$ cat src/rtl/mem_port_arbiter_pkg.sv
// Shared cpu package: word width, NOP data word, arbiter FSM states and the
// latched memory command.
package mem_port_arbiter_pkg;
  localparam int WORD_W = 32;
  typedef logic [WORD_W-1:0] word_t;
  localparam word_t NOP_WORD = '0;

  typedef enum logic [1:0] {
    IDLE    = 2'd0,
    BUSY_IF = 2'd1,
    BUSY_DM = 2'd2
  } arbState_e;

  typedef struct packed {
    logic  we;
    word_t addr;
    word_t wdata;
  } memCmd_t;
endpackage

$ cat src/rtl/mem_port_arbiter_if.sv
// Fetch, data and unified-memory bus signals of the port arbiter.
interface mem_port_if;
  import mem_port_arbiter_pkg::*;

  logic  if_req_i;
  word_t if_addr_i;
  word_t if_rdata_o;
  logic  if_ready_o;
  logic  dm_req_i;
  logic  dm_we_i;
  word_t dm_addr_i;
  word_t dm_wdata_i;
  word_t dm_rdata_o;
  logic  dm_ready_o;
  logic  mem_req_o;
  logic  mem_we_o;
  word_t mem_addr_o;
  word_t mem_wdata_o;
  word_t mem_rdata_i;
  logic  mem_ack_i;
  logic  stall_o;
  logic  err_o;

  // Arbiter side.
  modport slave (
    input  if_req_i, if_addr_i, dm_req_i, dm_we_i, dm_addr_i, dm_wdata_i,
           mem_rdata_i, mem_ack_i,
    output if_rdata_o, if_ready_o, dm_rdata_o, dm_ready_o,
           mem_req_o, mem_we_o, mem_addr_o, mem_wdata_o, stall_o, err_o
  );

  // Requesters plus memory side.
  modport master (
    output if_req_i, if_addr_i, dm_req_i, dm_we_i, dm_addr_i, dm_wdata_i,
           mem_rdata_i, mem_ack_i,
    input  if_rdata_o, if_ready_o, dm_rdata_o, dm_ready_o,
           mem_req_o, mem_we_o, mem_addr_o, mem_wdata_o, stall_o, err_o
  );
endinterface

$ cat src/rtl/mem_port_arbiter_watchdog.sv
// Busy-cycle watchdog: expired is high in the BUSY cycle that completes
// TIMEOUT cycles without an ack.
module mem_watchdog #(
  parameter int TIMEOUT = 16
) (
  input  logic clk_i,
  input  logic rst_i,
  input  logic clr,
  input  logic en,
  output logic expired
);
  localparam int CW = $clog2(TIMEOUT + 1);

  logic [CW-1:0] cnt;

  always_ff @(posedge clk_i or posedge rst_i) begin
    if (rst_i)                cnt <= '0;
    else if (clr)             cnt <= '0;
    else if (en && !expired)  cnt <= cnt + CW'(1);
  end

  assign expired = en && (cnt == CW'(TIMEOUT - 1));
endmodule

$ cat src/rtl/mem_port_arbiter.sv
// Fetch/data arbiter in front of a unified single-port memory, with
// fetch-starvation guard and a busy watchdog that aborts hung accesses.
module mem_port_arbiter
  import mem_port_arbiter_pkg::*;
#(
  parameter int TIMEOUT    = 16,
  parameter int STARVE_MAX = 4
) (
  input logic      clk_i,
  input logic      rst_i,
  mem_port_if.slave bus
);
  localparam int SW = (STARVE_MAX > 0) ? $clog2(STARVE_MAX + 1) : 1;

  arbState_e     state, stateNxt;
  memCmd_t       cmd;
  logic [SW-1:0] starveCnt;
  logic          grantIf, grantDm, ackSeen, timedOut;
  logic          busy, starveHit, wdExpired;
  logic          ifReady, dmReady, err;
  word_t         ifRdata, dmRdata;

  assign busy      = (state != IDLE);
  assign starveHit = (STARVE_MAX > 0) && (starveCnt == SW'(STARVE_MAX)) && bus.if_req_i;

  always_ff @(posedge clk_i or posedge rst_i) begin
    if (rst_i) state <= IDLE;
    else       state <= stateNxt;
  end

  // No grant while a ready pulse is out: the requester still holds its request.
  always_comb begin
    stateNxt = state;
    grantIf  = 1'b0;
    grantDm  = 1'b0;
    ackSeen  = 1'b0;
    timedOut = 1'b0;
    case (state)
      IDLE: begin
        if (!(ifReady || dmReady)) begin
          if (bus.dm_req_i && !starveHit) begin
            grantDm  = 1'b1;
            stateNxt = BUSY_DM;
          end else if (bus.if_req_i) begin
            grantIf  = 1'b1;
            stateNxt = BUSY_IF;
          end
        end
      end
      BUSY_IF, BUSY_DM: begin
        if (bus.mem_ack_i) begin
          ackSeen  = 1'b1;
          stateNxt = IDLE;
        end else if (wdExpired) begin
          timedOut = 1'b1;
          stateNxt = IDLE;
        end
      end
      default: stateNxt = IDLE;
    endcase
  end

  mem_watchdog #(.TIMEOUT(TIMEOUT)) uWatchdog (
    .clk_i   (clk_i),
    .rst_i   (rst_i),
    .clr     (grantIf | grantDm),
    .en      (busy & ~bus.mem_ack_i),
    .expired (wdExpired)
  );

  always_ff @(posedge clk_i or posedge rst_i) begin
    if (rst_i) begin
      cmd       <= '0;
      starveCnt <= '0;
      ifReady   <= 1'b0;
      dmReady   <= 1'b0;
      ifRdata   <= NOP_WORD;
      dmRdata   <= NOP_WORD;
      err       <= 1'b0;
    end else begin
      ifReady <= 1'b0;
      dmReady <= 1'b0;
      if (grantDm) begin
        cmd <= '{we: bus.dm_we_i, addr: bus.dm_addr_i, wdata: bus.dm_wdata_i};
        if (bus.if_req_i && (starveCnt != SW'(STARVE_MAX)))
          starveCnt <= starveCnt + SW'(1);
      end
      if (grantIf) begin
        cmd       <= '{we: 1'b0, addr: bus.if_addr_i, wdata: NOP_WORD};
        starveCnt <= '0;
      end
      // Aborted accesses and writes complete with a zero data word.
      if (ackSeen || timedOut) begin
        if (state == BUSY_IF) begin
          ifReady <= 1'b1;
          ifRdata <= ackSeen ? bus.mem_rdata_i : NOP_WORD;
        end else begin
          dmReady <= 1'b1;
          dmRdata <= (ackSeen && !cmd.we) ? bus.mem_rdata_i : NOP_WORD;
        end
      end
      if (timedOut) err <= 1'b1;
    end
  end

  assign bus.mem_req_o   = busy;
  assign bus.mem_we_o    = busy & cmd.we;
  assign bus.mem_addr_o  = cmd.addr;
  assign bus.mem_wdata_o = cmd.wdata;
  assign bus.if_ready_o  = ifReady;
  assign bus.if_rdata_o  = ifRdata;
  assign bus.dm_ready_o  = dmReady;
  assign bus.dm_rdata_o  = dmRdata;
  assign bus.err_o       = err;
  assign bus.stall_o     = (bus.if_req_i & ~ifReady) | (bus.dm_req_i & ~dmReady);
endmodule

$ cat src/flat_wrapper.sv
// flat-port wrapper written by rule: the top's interface ports become plain ports
module mem_port_arbiter_flat import mem_port_arbiter_pkg::*;
#(
  parameter int TIMEOUT    = 16,
  parameter int STARVE_MAX = 4
)
  (clk_i, rst_i, bus_if_req_i, bus_if_addr_i, bus_dm_req_i, bus_dm_we_i, bus_dm_addr_i, bus_dm_wdata_i, bus_mem_rdata_i, bus_mem_ack_i, bus_if_rdata_o, bus_if_ready_o, bus_dm_rdata_o, bus_dm_ready_o, bus_mem_req_o, bus_mem_we_o, bus_mem_addr_o, bus_mem_wdata_o, bus_stall_o, bus_err_o);
  mem_port_if bus_i ();
  input logic clk_i;
  input logic rst_i;
  input wire logic [$bits(bus_i.if_req_i)-1:0] bus_if_req_i;
  input wire logic [$bits(bus_i.if_addr_i)-1:0] bus_if_addr_i;
  input wire logic [$bits(bus_i.dm_req_i)-1:0] bus_dm_req_i;
  input wire logic [$bits(bus_i.dm_we_i)-1:0] bus_dm_we_i;
  input wire logic [$bits(bus_i.dm_addr_i)-1:0] bus_dm_addr_i;
  input wire logic [$bits(bus_i.dm_wdata_i)-1:0] bus_dm_wdata_i;
  input wire logic [$bits(bus_i.mem_rdata_i)-1:0] bus_mem_rdata_i;
  input wire logic [$bits(bus_i.mem_ack_i)-1:0] bus_mem_ack_i;
  output wire logic [$bits(bus_i.if_rdata_o)-1:0] bus_if_rdata_o;
  output wire logic [$bits(bus_i.if_ready_o)-1:0] bus_if_ready_o;
  output wire logic [$bits(bus_i.dm_rdata_o)-1:0] bus_dm_rdata_o;
  output wire logic [$bits(bus_i.dm_ready_o)-1:0] bus_dm_ready_o;
  output wire logic [$bits(bus_i.mem_req_o)-1:0] bus_mem_req_o;
  output wire logic [$bits(bus_i.mem_we_o)-1:0] bus_mem_we_o;
  output wire logic [$bits(bus_i.mem_addr_o)-1:0] bus_mem_addr_o;
  output wire logic [$bits(bus_i.mem_wdata_o)-1:0] bus_mem_wdata_o;
  output wire logic [$bits(bus_i.stall_o)-1:0] bus_stall_o;
  output wire logic [$bits(bus_i.err_o)-1:0] bus_err_o;
  assign bus_i.if_req_i = bus_if_req_i;
  assign bus_i.if_addr_i = bus_if_addr_i;
  assign bus_i.dm_req_i = bus_dm_req_i;
  assign bus_i.dm_we_i = bus_dm_we_i;
  assign bus_i.dm_addr_i = bus_dm_addr_i;
  assign bus_i.dm_wdata_i = bus_dm_wdata_i;
  assign bus_i.mem_rdata_i = bus_mem_rdata_i;
  assign bus_i.mem_ack_i = bus_mem_ack_i;
  assign bus_if_rdata_o = bus_i.if_rdata_o;
  assign bus_if_ready_o = bus_i.if_ready_o;
  assign bus_dm_rdata_o = bus_i.dm_rdata_o;
  assign bus_dm_ready_o = bus_i.dm_ready_o;
  assign bus_mem_req_o = bus_i.mem_req_o;
  assign bus_mem_we_o = bus_i.mem_we_o;
  assign bus_mem_addr_o = bus_i.mem_addr_o;
  assign bus_mem_wdata_o = bus_i.mem_wdata_o;
  assign bus_stall_o = bus_i.stall_o;
  assign bus_err_o = bus_i.err_o;
  mem_port_arbiter #(.TIMEOUT(TIMEOUT), .STARVE_MAX(STARVE_MAX)) u_core (.clk_i(clk_i), .rst_i(rst_i), .bus(bus_i));
endmodule
$ cat config.mk
export PLATFORM = ihp-sg13g2
export DESIGN_NAME = mem_port_arbiter_flat
export DESIGN_NICKNAME = d
export VERILOG_FILES = /design/src/rtl/mem_port_arbiter_pkg.sv /design/src/rtl/mem_port_arbiter_if.sv /design/src/rtl/mem_port_arbiter_watchdog.sv /design/src/rtl/mem_port_arbiter.sv /design/src/flat_wrapper.sv
export SDC_FILE = /design/constraint.sdc
export NUM_CORES = 1
export LEC_CHECK = 0
export BUFFER_PORTS_ARGS = -buffer_cell sg13g2_buf_2
export CAP_MARGIN = 20
export CORE_AREA = 18 18 147 200
export CTS_BUF_LIST = sg13g2_buf_8
export CTS_CLUSTER_DIAMETER = 100
export DETAILED_ROUTE_END_ITERATION = 7
export DIE_AREA = 0 0 165 218
export HOLD_SLACK_MARGIN = 0.15
export PLACE_DENSITY_LB_ADDON = 0.25
export SYNTH_ARGS = -nofsm -noshare
export SYNTH_HDL_FRONTEND = slang
export SYNTH_SLANG_ARGS = --single-unit
$ cat constraint.sdc
create_clock -name clk_i -period 5.45 [get_ports clk_i]
set_clock_uncertainty 0.2 [all_clocks]
set_input_delay 0.2725 -clock clk_i [delete_from_list [all_inputs] [get_ports clk_i]]
set_output_delay 0.2725 -clock clk_i [all_outputs]
set_load 0.03 [all_outputs]
==> out/metrics.sh, run 1 <==
SYNTH.DISTINCT_CELLS=31
NETLIST.TOP_CELL.BY_AREA='sg13g2_dfrbpq_1'
SETUP_VIOL=0
WORSTSETUPSTARTPOINTTYPE='input port'
INITIALDRTVIOLATIONCOUNT=547
HOLD_PATH_END='u_core.starveCnt[2]$_DFFE_PP0P_'
POWER_DENSITY_nW_PER_UM2=285
NUM-FILL-CELLS=648
YOSYS.AREA_SHARE.SIMPLE_PCT=12.8
FINALNETCOUNT=1371
CRIT_ARRIVAL_PS=2440
ROWS=47
MAPPEDNETLISTNETS=849
HOLD-PATH-CELL-COUNT=2
CRIT_PATH_MAX_FANOUT=8
SYNTHXORXNORAREAFRAC_PCT=0.115
PATH_DELAY_FAMILY='buffers and inverters'
PORT-BUFFER-COUNT=267
PERIOD_SHARE_PCT=45.3
RR_ENDPOINT='u_core.bus.mem_addr_o[1]$_DFFE_PP0P_'
AVGSYNTHCELLAREA_SQ_UM=17.7
DRIVE_GT1_SHARE_PCT=25.9
SYNTH_COMB_AREA_LEADER='compound AO/OA/AOI/OAI gates'
DETAILED_PLACEMENT_WIRELENGTH_ESTIMATE_MICRONS=23100
SYNTH_FF_TYPE='sg13g2_dfrbpq_1'
ANTENNA_FOUND_INITIAL=0
DP_CELL_COUNT=952
SYNTH-WARNING-COUNT=1
SYNTH_AREA_SQ_UM=12700
RSZ_0062_RAISED_AFTER_GLOBAL_ROUTING='no'
MULTI_INPUT_AREA_SQ_UM=3900
TAPCELL.INSERTED=0
MAX_SLEW_VIO_COUNT=0
VIAS_IN_THE_FIRST_GLOBAL_ROUTE=7280
PATH_COMMON_CELL='sg13g2_buf_1'
CRITPATHBUFINV=6
SEQ_AREA_FRAC_SYNTH_PCT=55.0
SYNTH_SEQ_CELLS=142
TIMING_HOLD_VIOLATIONS_FINAL=0
VIASPERCELL=6.04
POST_LAYOUT_MINIMUM_CYCLE_TIME_PS=2470
AREA_GROWTH_SYN_TO_LAYOUT_PCT=52.9
IR_WORST_VDD_uV=4720
CELL_WITH_THE_BIGGEST_INDIVIDUAL_DELAY_ON_THE_CRITICAL_PATH='sg13g2_dlygate4sd3_1'
IOPINCOUNT=268
R2R.WORST_PATH.CELLS=9
CTS_BUFFER_DEPTH=3
CTS_MADE_BUFFERS=49
WORST_HOLD_STARTPOINT='u_core.starveCnt[2]$_DFFE_PP0P_'
TIMING.RR.START='u_core.state[0]$_DFFE_PP0P_'
HOLD_PATH.CLASS='reg -> reg'
SYNTH_TOP_AREA_SHARE_PCT=55.0
CORE_AREA_SQ_UM=22900
GLOBALROUTE.TOTALOVERFLOW=0
ANTENNA_CELLS_INSERTED=0
GRT_PASS1_WL_MICRONS=54100
CRITICAL_PATH.MAX_STAGE_DELAY_PS=410
POSTCTSRESIZEDCELLS=0
FF_LATCH_AREA_SQ_UM=6960
GLOBALROUTETOTALUTIL_PCT=13.2
FINALCOREUTILIZATION_PCT=84.7
COMPOUND_CELL_AREA_SHARE_OF_THE_YOSYS_NETLIST_PCT=17.9
DRTPASS1ITERATIONS=5
FAILING_CHECKS='max-fanout violations'
SYNTH.MUX.AREA_FRACTION_PCT=0
FLOORPLAN.INITIALDENSITY_PCT=55.4
GRT_MAX_DEGREE=17
YS_TOP_CELLS_BY_AREA='sg13g2_dfrbpq_1 55%, sg13g2_a21o_1 6.9%, sg13g2_o21ai_1 5.3%'
DIE_HEIGHT_MICRONS=218
INSERTION_DELAY_PS=300
DIE_W_MICRONS=165
H-TREE-DEPTH=5
MAXCLOCKFREQUENCY_MHz=405
CAP_VIOLATIONS=0
PATH_CELLS='dlygate4sd3_1, buf_2, and2_1, a21oi_1, buf_1, buf_1, buf_1, o21ai_1, a22oi_1, dlygate4sd3_1'
NUMBER_OF_MAX_FANOUT_VIOLATIONS_IN_THE_FINAL_REPORT=1
WORST_SLEW_MARGIN_REL_PCT=83.7
DIEAREA_SQ_UM=36000
CP_DATA_REQUIRED_TIME_PS=5420
TIMING.SETUP.CRITICAL_PATH_CLASS='in -> reg'
SETUP_TOTAL_NEGATIVE_SLACK_PS=0
CRITPATHCAPTURETYPE='flop'
WORST_SLEW_PIN_SLEW_PS=408
ROUTED_WIRE_LENGTH_PER_INSTANCE_MICRONS=30.9
STATUS='complete, but fails checks'
WORST-R2R-SETUP-SLACK_PS=3090
VIA_COUNT=7544
CTS_NUM_SINKS=142
LEAKAGEPOWER_nW=460
TRITONCTS_CLOCK_TREE='built'
REMAINING_DRC_ERRORS=0
PATH_CLK_SLEW_PS=30
DRT.ANTENNA.VIOLATING_NETS=0
CLK_ROOT_BUFFER_CELL='sg13g2_buf_8'
SYNTHESIS.INSTANCES=715
FINISH.CELL_COUNT_WITHOUT_FILLERS=1249
GP_CONGESTION=0.607
WIRELENGTH_MICRONS=38600
==> cell type report <==
type                    instances  area share (%)
clock inverters                14           0.394
flip-flops and latches        142            35.9
clock buffers                  49            5.97
repair buffers                586            35.5
multi-input cells             384            20.2
inverters                      74            2.08
==> flip-flops by register name, summed over array words and instances, names as in the netlist, 2 cells and up <==
register                flops
u_core.bus.mem_addr_o      32
u_core.bus.mem_wdata_o     32
u_core.uWatchdog.cnt        5
u_core.starveCnt            3
u_core.bus.dm_rdata_o      32
u_core.state                2
u_core.bus.if_rdata_o      32
==> how the worst max path moves through the flow <==
stage | slack (ps) | end | from | cells past startpoint
global route | 2900 | u_core.bus.mem_addr_o[1]$_DFFE_PP0P_ | bus_if_req_i | 10
floorplan | 2350 | u_core.bus.dm_rdata_o[0]$_DFFE_PP0P_ | rst_i | 1
finish | 2980 | u_core.bus.mem_addr_o[1]$_DFFE_PP0P_ | bus_if_req_i | 10
CTS | 3120 | u_core.bus.mem_addr_o[6]$_DFFE_PP0P_ | bus_dm_req_i | 10
global placement | 3600 | u_core.bus.mem_addr_o[5]$_DFFE_PP0P_ | bus_if_req_i | 8
detailed placement | 3530 | u_core.bus.mem_addr_o[3]$_DFFE_PP0P_ | bus_if_req_i | 8
==> worst register-to-register path, delay by kind of cell (launching register included) <==
family / cells / stage delay, ps
buf+inv: 5 / 1190
simple gates: 2 / 450
flops: 1 / 230
compound gates: 2 / 170
==> cell usage in the layout, fill, tap and decap left out <==
cell type / n
sg13g2_nor2_1: 6
sg13g2_a21oi_2: 1
sg13g2_or2_1: 2
sg13g2_a22oi_1: 33
sg13g2_nor3_1: 2
sg13g2_nand2_1: 39
sg13g2_xor2_1: 1
sg13g2_nor2_2: 1
sg13g2_buf_8: 49
sg13g2_or4_1: 1
sg13g2_nand2b_2: 2
sg13g2_dfrbpq_1: 142
sg13g2_a21o_1: 69
sg13g2_dlygate4sd3_1: 234
sg13g2_and3_1: 34
sg13g2_buf_1: 85
sg13g2_nor4_2: 1
sg13g2_o21ai_1: 74
sg13g2_a21oi_1: 36
sg13g2_inv_1: 88
sg13g2_nor3_2: 1
sg13g2_nand2_2: 2
sg13g2_nor2b_1: 2
sg13g2_nand4_1: 1
sg13g2_nand2b_1: 3
sg13g2_nor4_1: 2
sg13g2_buf_2: 267
sg13g2_and2_1: 68
sg13g2_nand3_1: 2
sg13g2_a221oi_1: 1
==> where the power goes <==
part	internal [W]	switching (W)	total, W
logic	0.00113	0.00112	0.00225
clock network	0.000665	0.000359	0.00102
registers	0.00205	0.000188	0.00224
==> through the flow <==
step | setup slack [ps] | instance area (sq um) | power (W) | hold slack (ps)
3_3_place_gp | 3600 | 14300 | 0.00367 | 71.4
5_1_grt | 2900 | 19400 | 0.00571 | 152
4_1_cts | 3120 | 18900 | 0.00528 | -3.10
2_1_floorplan | 2350 | 12700 | 0.00337 | 58.9
6_report | 2980 | 19400 | 0.00551 | 130
3_5_place_dp | 3530 | 14300 | 0.00372 | 74.5
==> metal layers <==
metal,vias to the layer above,routed length [microns],GRT usage [%]
Metal1,3488,-,-
Metal2,3631,20500,34.8
Metal3,421,15200,18.3
Metal4,4,2820,1.10
Metal5,-,10,0
==> cell usage after synthesis (2+ instances only) <==
| cell | number |
|---|---|
| sg13g2_a21o_1 | 69 |
| sg13g2_a21oi_1 | 36 |
| sg13g2_a22oi_1 | 33 |
| sg13g2_and2_1 | 68 |
| sg13g2_and3_1 | 34 |
| sg13g2_buf_1 | 70 |
| sg13g2_buf_16 | 5 |
| sg13g2_buf_2 | 7 |
| sg13g2_buf_4 | 20 |
| sg13g2_buf_8 | 13 |
| sg13g2_dfrbpq_1 | 142 |
| sg13g2_inv_1 | 74 |
| sg13g2_nand2_1 | 39 |
| sg13g2_nand2_2 | 2 |
| sg13g2_nand2b_1 | 3 |
| sg13g2_nand2b_2 | 2 |
| sg13g2_nand3_1 | 2 |
| sg13g2_nor2_1 | 6 |
| sg13g2_nor2b_1 | 2 |
| sg13g2_nor3_1 | 2 |
| sg13g2_nor4_1 | 2 |
| sg13g2_o21ai_1 | 74 |
| sg13g2_or2_1 | 2 |
==> cells by family (layout without fill, tap and decap cells) <==
| group | Yosys count | in the layout |
|---|---|---|
| AO/OA/AOI/OAI | 214 | 214 |
| buffers and inverters | 189 | 723 |
| AND/OR/NAND/NOR | 169 | 169 |
| flip-flops | 142 | 142 |
| XOR/XNOR | 1 | 1 |
==> timing repair <==
item | 4_1_cts | 5_1_grt
endpoints found under the hold margin | 143 | 32
hold buffers | 204 | 30
setup endpoints to repair | 0 | 0
setup buffers | 0 | 0
Power figures use the tool's default switching activity.
==> run 2: changes to the inputs <==
Settings changed: CORE_AREA 18 18 147 200 to 18 18 151 207, DIE_AREA 0 0 165 218 to 0 0 169 225.
Clock period 5.45 ns to 2.4 ns, I/O delays scaled along.
==> run 2 against run 1 <==
Against the previous run:
- the run still ends with max-fanout violations unresolved
- design area grew 1.1%
- highest routed layer unchanged
- worst setup slack worse by 2800 ps
- die area up 5.7%
- worst hold slack improved by 7.3 ps
==> out/metrics.sh, run 2 (synthesis results as in run 1) <==
WORST_SLEW_PIN_SLEW_PS=387
ANTENNA_FOUND_INITIAL=0
GROUTE.LAYER.METAL3.USAGE_PCT=17.5
DRIVE_GT1_SHARE_PCT=25.9
CP_DATA_REQUIRED_TIME_PS=2370
TAPCELL.INSERTED=0
CTS_BUFFER_DEPTH=3
POST_LAYOUT_MINIMUM_CYCLE_TIME_PS=2200
FINAL_CELL_MIX='270 x sg13g2_buf_2, 245 x sg13g2_dlygate4sd3_1, 142 x sg13g2_dfrbpq_1'
TOTALPOWERFINAL_W=0.0124
HOLD_PATH.CLASS='reg -> reg'
CAP_VIOLATIONS=0
AREA_GROWTH_SYN_TO_LAYOUT_PCT=54.6
RSZ_0062_RAISED_AFTER_GLOBAL_ROUTING='no'
MAXCLOCKFREQUENCY_MHz=454
CRITPATHCAPTURETYPE='flop'
DRTPASS1ITERATIONS=5
DRT.ANTENNA.VIOLATING_NETS=0
PORT-BUFFER-COUNT=267
CRIT_PATH_MAX_FANOUT=7
ROUTED_WIRE_LENGTH_PER_INSTANCE_MICRONS=29.0
CRITICAL_PATH.STARTPOINT='u_core.state[0]$_DFFE_PP0P_'
DIEAREA_SQ_UM=38000
GRT_PASS1_WL_MICRONS=52200
DIE_W_MICRONS=169
WORST-R2R-SETUP-SLACK_PS=200
VIAS_IN_THE_FIRST_GLOBAL_ROUTE=7227
WIRELENGTH_MICRONS=36600
PERIOD_SHARE_PCT=91.8
R2R.WORST_PATH.CELLS=8
ANTENNA_CELLS_INSERTED=0
GLOBALROUTETOTALUTIL_PCT=12.1
LEAKAGEPOWER_nW=543
REMAINING_DRC_ERRORS=0
CRIT_ARRIVAL_PS=2170
TOP_USAGE_LAYER='Metal2'
ROWS=49
FLOORPLAN.INITIALDENSITY_PCT=51.6
MOSTFREQUENTLAYOUTCELL='sg13g2_buf_2'
SETUP_VIOL=0
RR_ENDPOINT='u_core.bus.mem_addr_o[17]$_DFFE_PP0P_'
WORSTSETUPSTARTPOINTTYPE='flop'
TIMING.RR.START='u_core.state[0]$_DFFE_PP0P_'
NUMBER_OF_MAX_FANOUT_VIOLATIONS_IN_THE_FINAL_REPORT=1
DIE_HEIGHT_MICRONS=225
GLOBALROUTE.TOTALOVERFLOW=0
IR_WORST_VDD_uV=10800
TRITONCTS_CLOCK_TREE='built'
WORST_SLEW_MARGIN_REL_PCT=84.6
VIA_COUNT=7323
GRT_MAX_DEGREE=17
POWER_DENSITY_nW_PER_UM2=635
CORE_AREA_SQ_UM=24500
INITIALDRTVIOLATIONCOUNT=459
GR-USAGE-METAL4_PCT=0.898
CLK_ROOT_BUFFER_CELL='sg13g2_buf_8'
NUM-FILL-CELLS=822
IOPINCOUNT=268
POSTCTSRESIZEDCELLS=0
H-TREE-DEPTH=5
CTS_NUM_SINKS=142
GLOBAL_ROUTE.USAGE.METAL2_PCT=31.7
MAX_SLEW_VIO_COUNT=0
GP_CONGESTION=0.580
INSERTION_DELAY_PS=290
VIASPERCELL=5.79
FINALNETCOUNT=1386
CTS_MADE_BUFFERS=49
DETAILED_PLACEMENT_WIRELENGTH_ESTIMATE_MICRONS=22500
SETUP_TOTAL_NEGATIVE_SLACK_PS=0
FAILING_CHECKS='max-fanout violations'
CAPTURE_POINT_OF_THE_WORST_PATH='u_core.bus.mem_addr_o[17]$_DFFE_PP0P_'
PATH_CLK_SLEW_PS=30
STATUS='complete, but fails checks'
TIMING_HOLD_VIOLATIONS_FINAL=0
TIMING.SETUP.CRITICAL_PATH_CLASS='reg -> reg'
==> run 2: changes by cell type in the layout (fill, tap and decap cells not counted) <==
cell	previous run	this run
sg13g2_inv_1	88	87
sg13g2_dlygate4sd3_1	234	245
sg13g2_buf_1	85	86
sg13g2_buf_2	267	270
sg13g2_inv_2	0	1
==> run 2: repair_timing <==
item / in CTS / in global routing
hold buffers: 205 / 40
setup buffers: 0 / 0
endpoints found under the setup margin: 0 / 0
endpoints found under the hold margin: 165 / 53
==> run 2: critical path: stages (launching register included) <==
cell and delay (ps):
sg13g2_dfrbpq_1 220, sg13g2_nor4_2 240, sg13g2_nand2_2 150, sg13g2_buf_1 170
sg13g2_buf_1 120, sg13g2_o21ai_1 120, sg13g2_dlygate4sd3_1 410, sg13g2_a22oi_1 50
sg13g2_dlygate4sd3_1 390
==> run 2: worst min-delay path by stage <==
stage / from / end / slack [ps] / cells after the start
floorplan: bus_dm_addr_i[0] / u_core.bus.mem_addr_o[0]$_DFFE_PP0P_ / 30 / 2
global placement: u_core.uWatchdog.cnt[4]$_DFFE_PP0P_ / u_core.uWatchdog.cnt[4]$_DFFE_PP0P_ / 70 / 2
detailed placement: u_core.bus.mem_wdata_o[8]$_DFFE_PP0P_ / u_core.bus.mem_wdata_o[8]$_DFFE_PP0P_ / 70 / 2
CTS: bus_mem_rdata_i[2] / u_core.bus.dm_rdata_o[2]$_DFFE_PP0P_ / -160 / 3
global route: u_core.bus.if_rdata_o[20]$_DFFE_PP0P_ / u_core.bus.if_rdata_o[20]$_DFFE_PP0P_ / 160 / 1
finish: u_core.bus.if_rdata_o[30]$_DFFE_PP0P_ / u_core.bus.if_rdata_o[30]$_DFFE_PP0P_ / 140 / 1
==> run 2: where the power goes <==
part / total, W / internal (W) / switching [W]
Sequential: 0.00504 / 0.00465 / 0.000392
Combinational: 0.00507 / 0.00261 / 0.00246
Clock: 0.00230 / 0.00151 / 0.000792
Total: 0.0124 / 0.00877 / 0.00365
==> run 2: per-stage QoR <==
step                utilization (%)  hold slack (ps)  cells  setup WS, ps  instance area [sq um]
finish                         79.7              137   1264           198                  19600
global route                   79.7              158   1264          37.2                  19600
CTS                            77.1             -155   1224           223                  18900
detailed placement             58.4             75.0    956           709                  14300
global placement               58.4             70.4    956           775                  14300
floorplan                         -             29.8    715           635                  12700
==> run 2: routing by layer <==
metal,part of all wire [%],wire [microns]
Metal3,42,15200
Metal5,0.079,29
Metal2,52,19200
Metal4,6.0,2180
==> run 2: cell type report <==
cell class	count	area (sq um)	area share, %
inverters	74	405	2.07
multi-input cells	384	3900	19.9
repair buffers	601	7070	36.2
flip-flops and latches	142	6960	35.6
clock buffers	49	1160	5.91
clock inverters	14	76.2	0.389
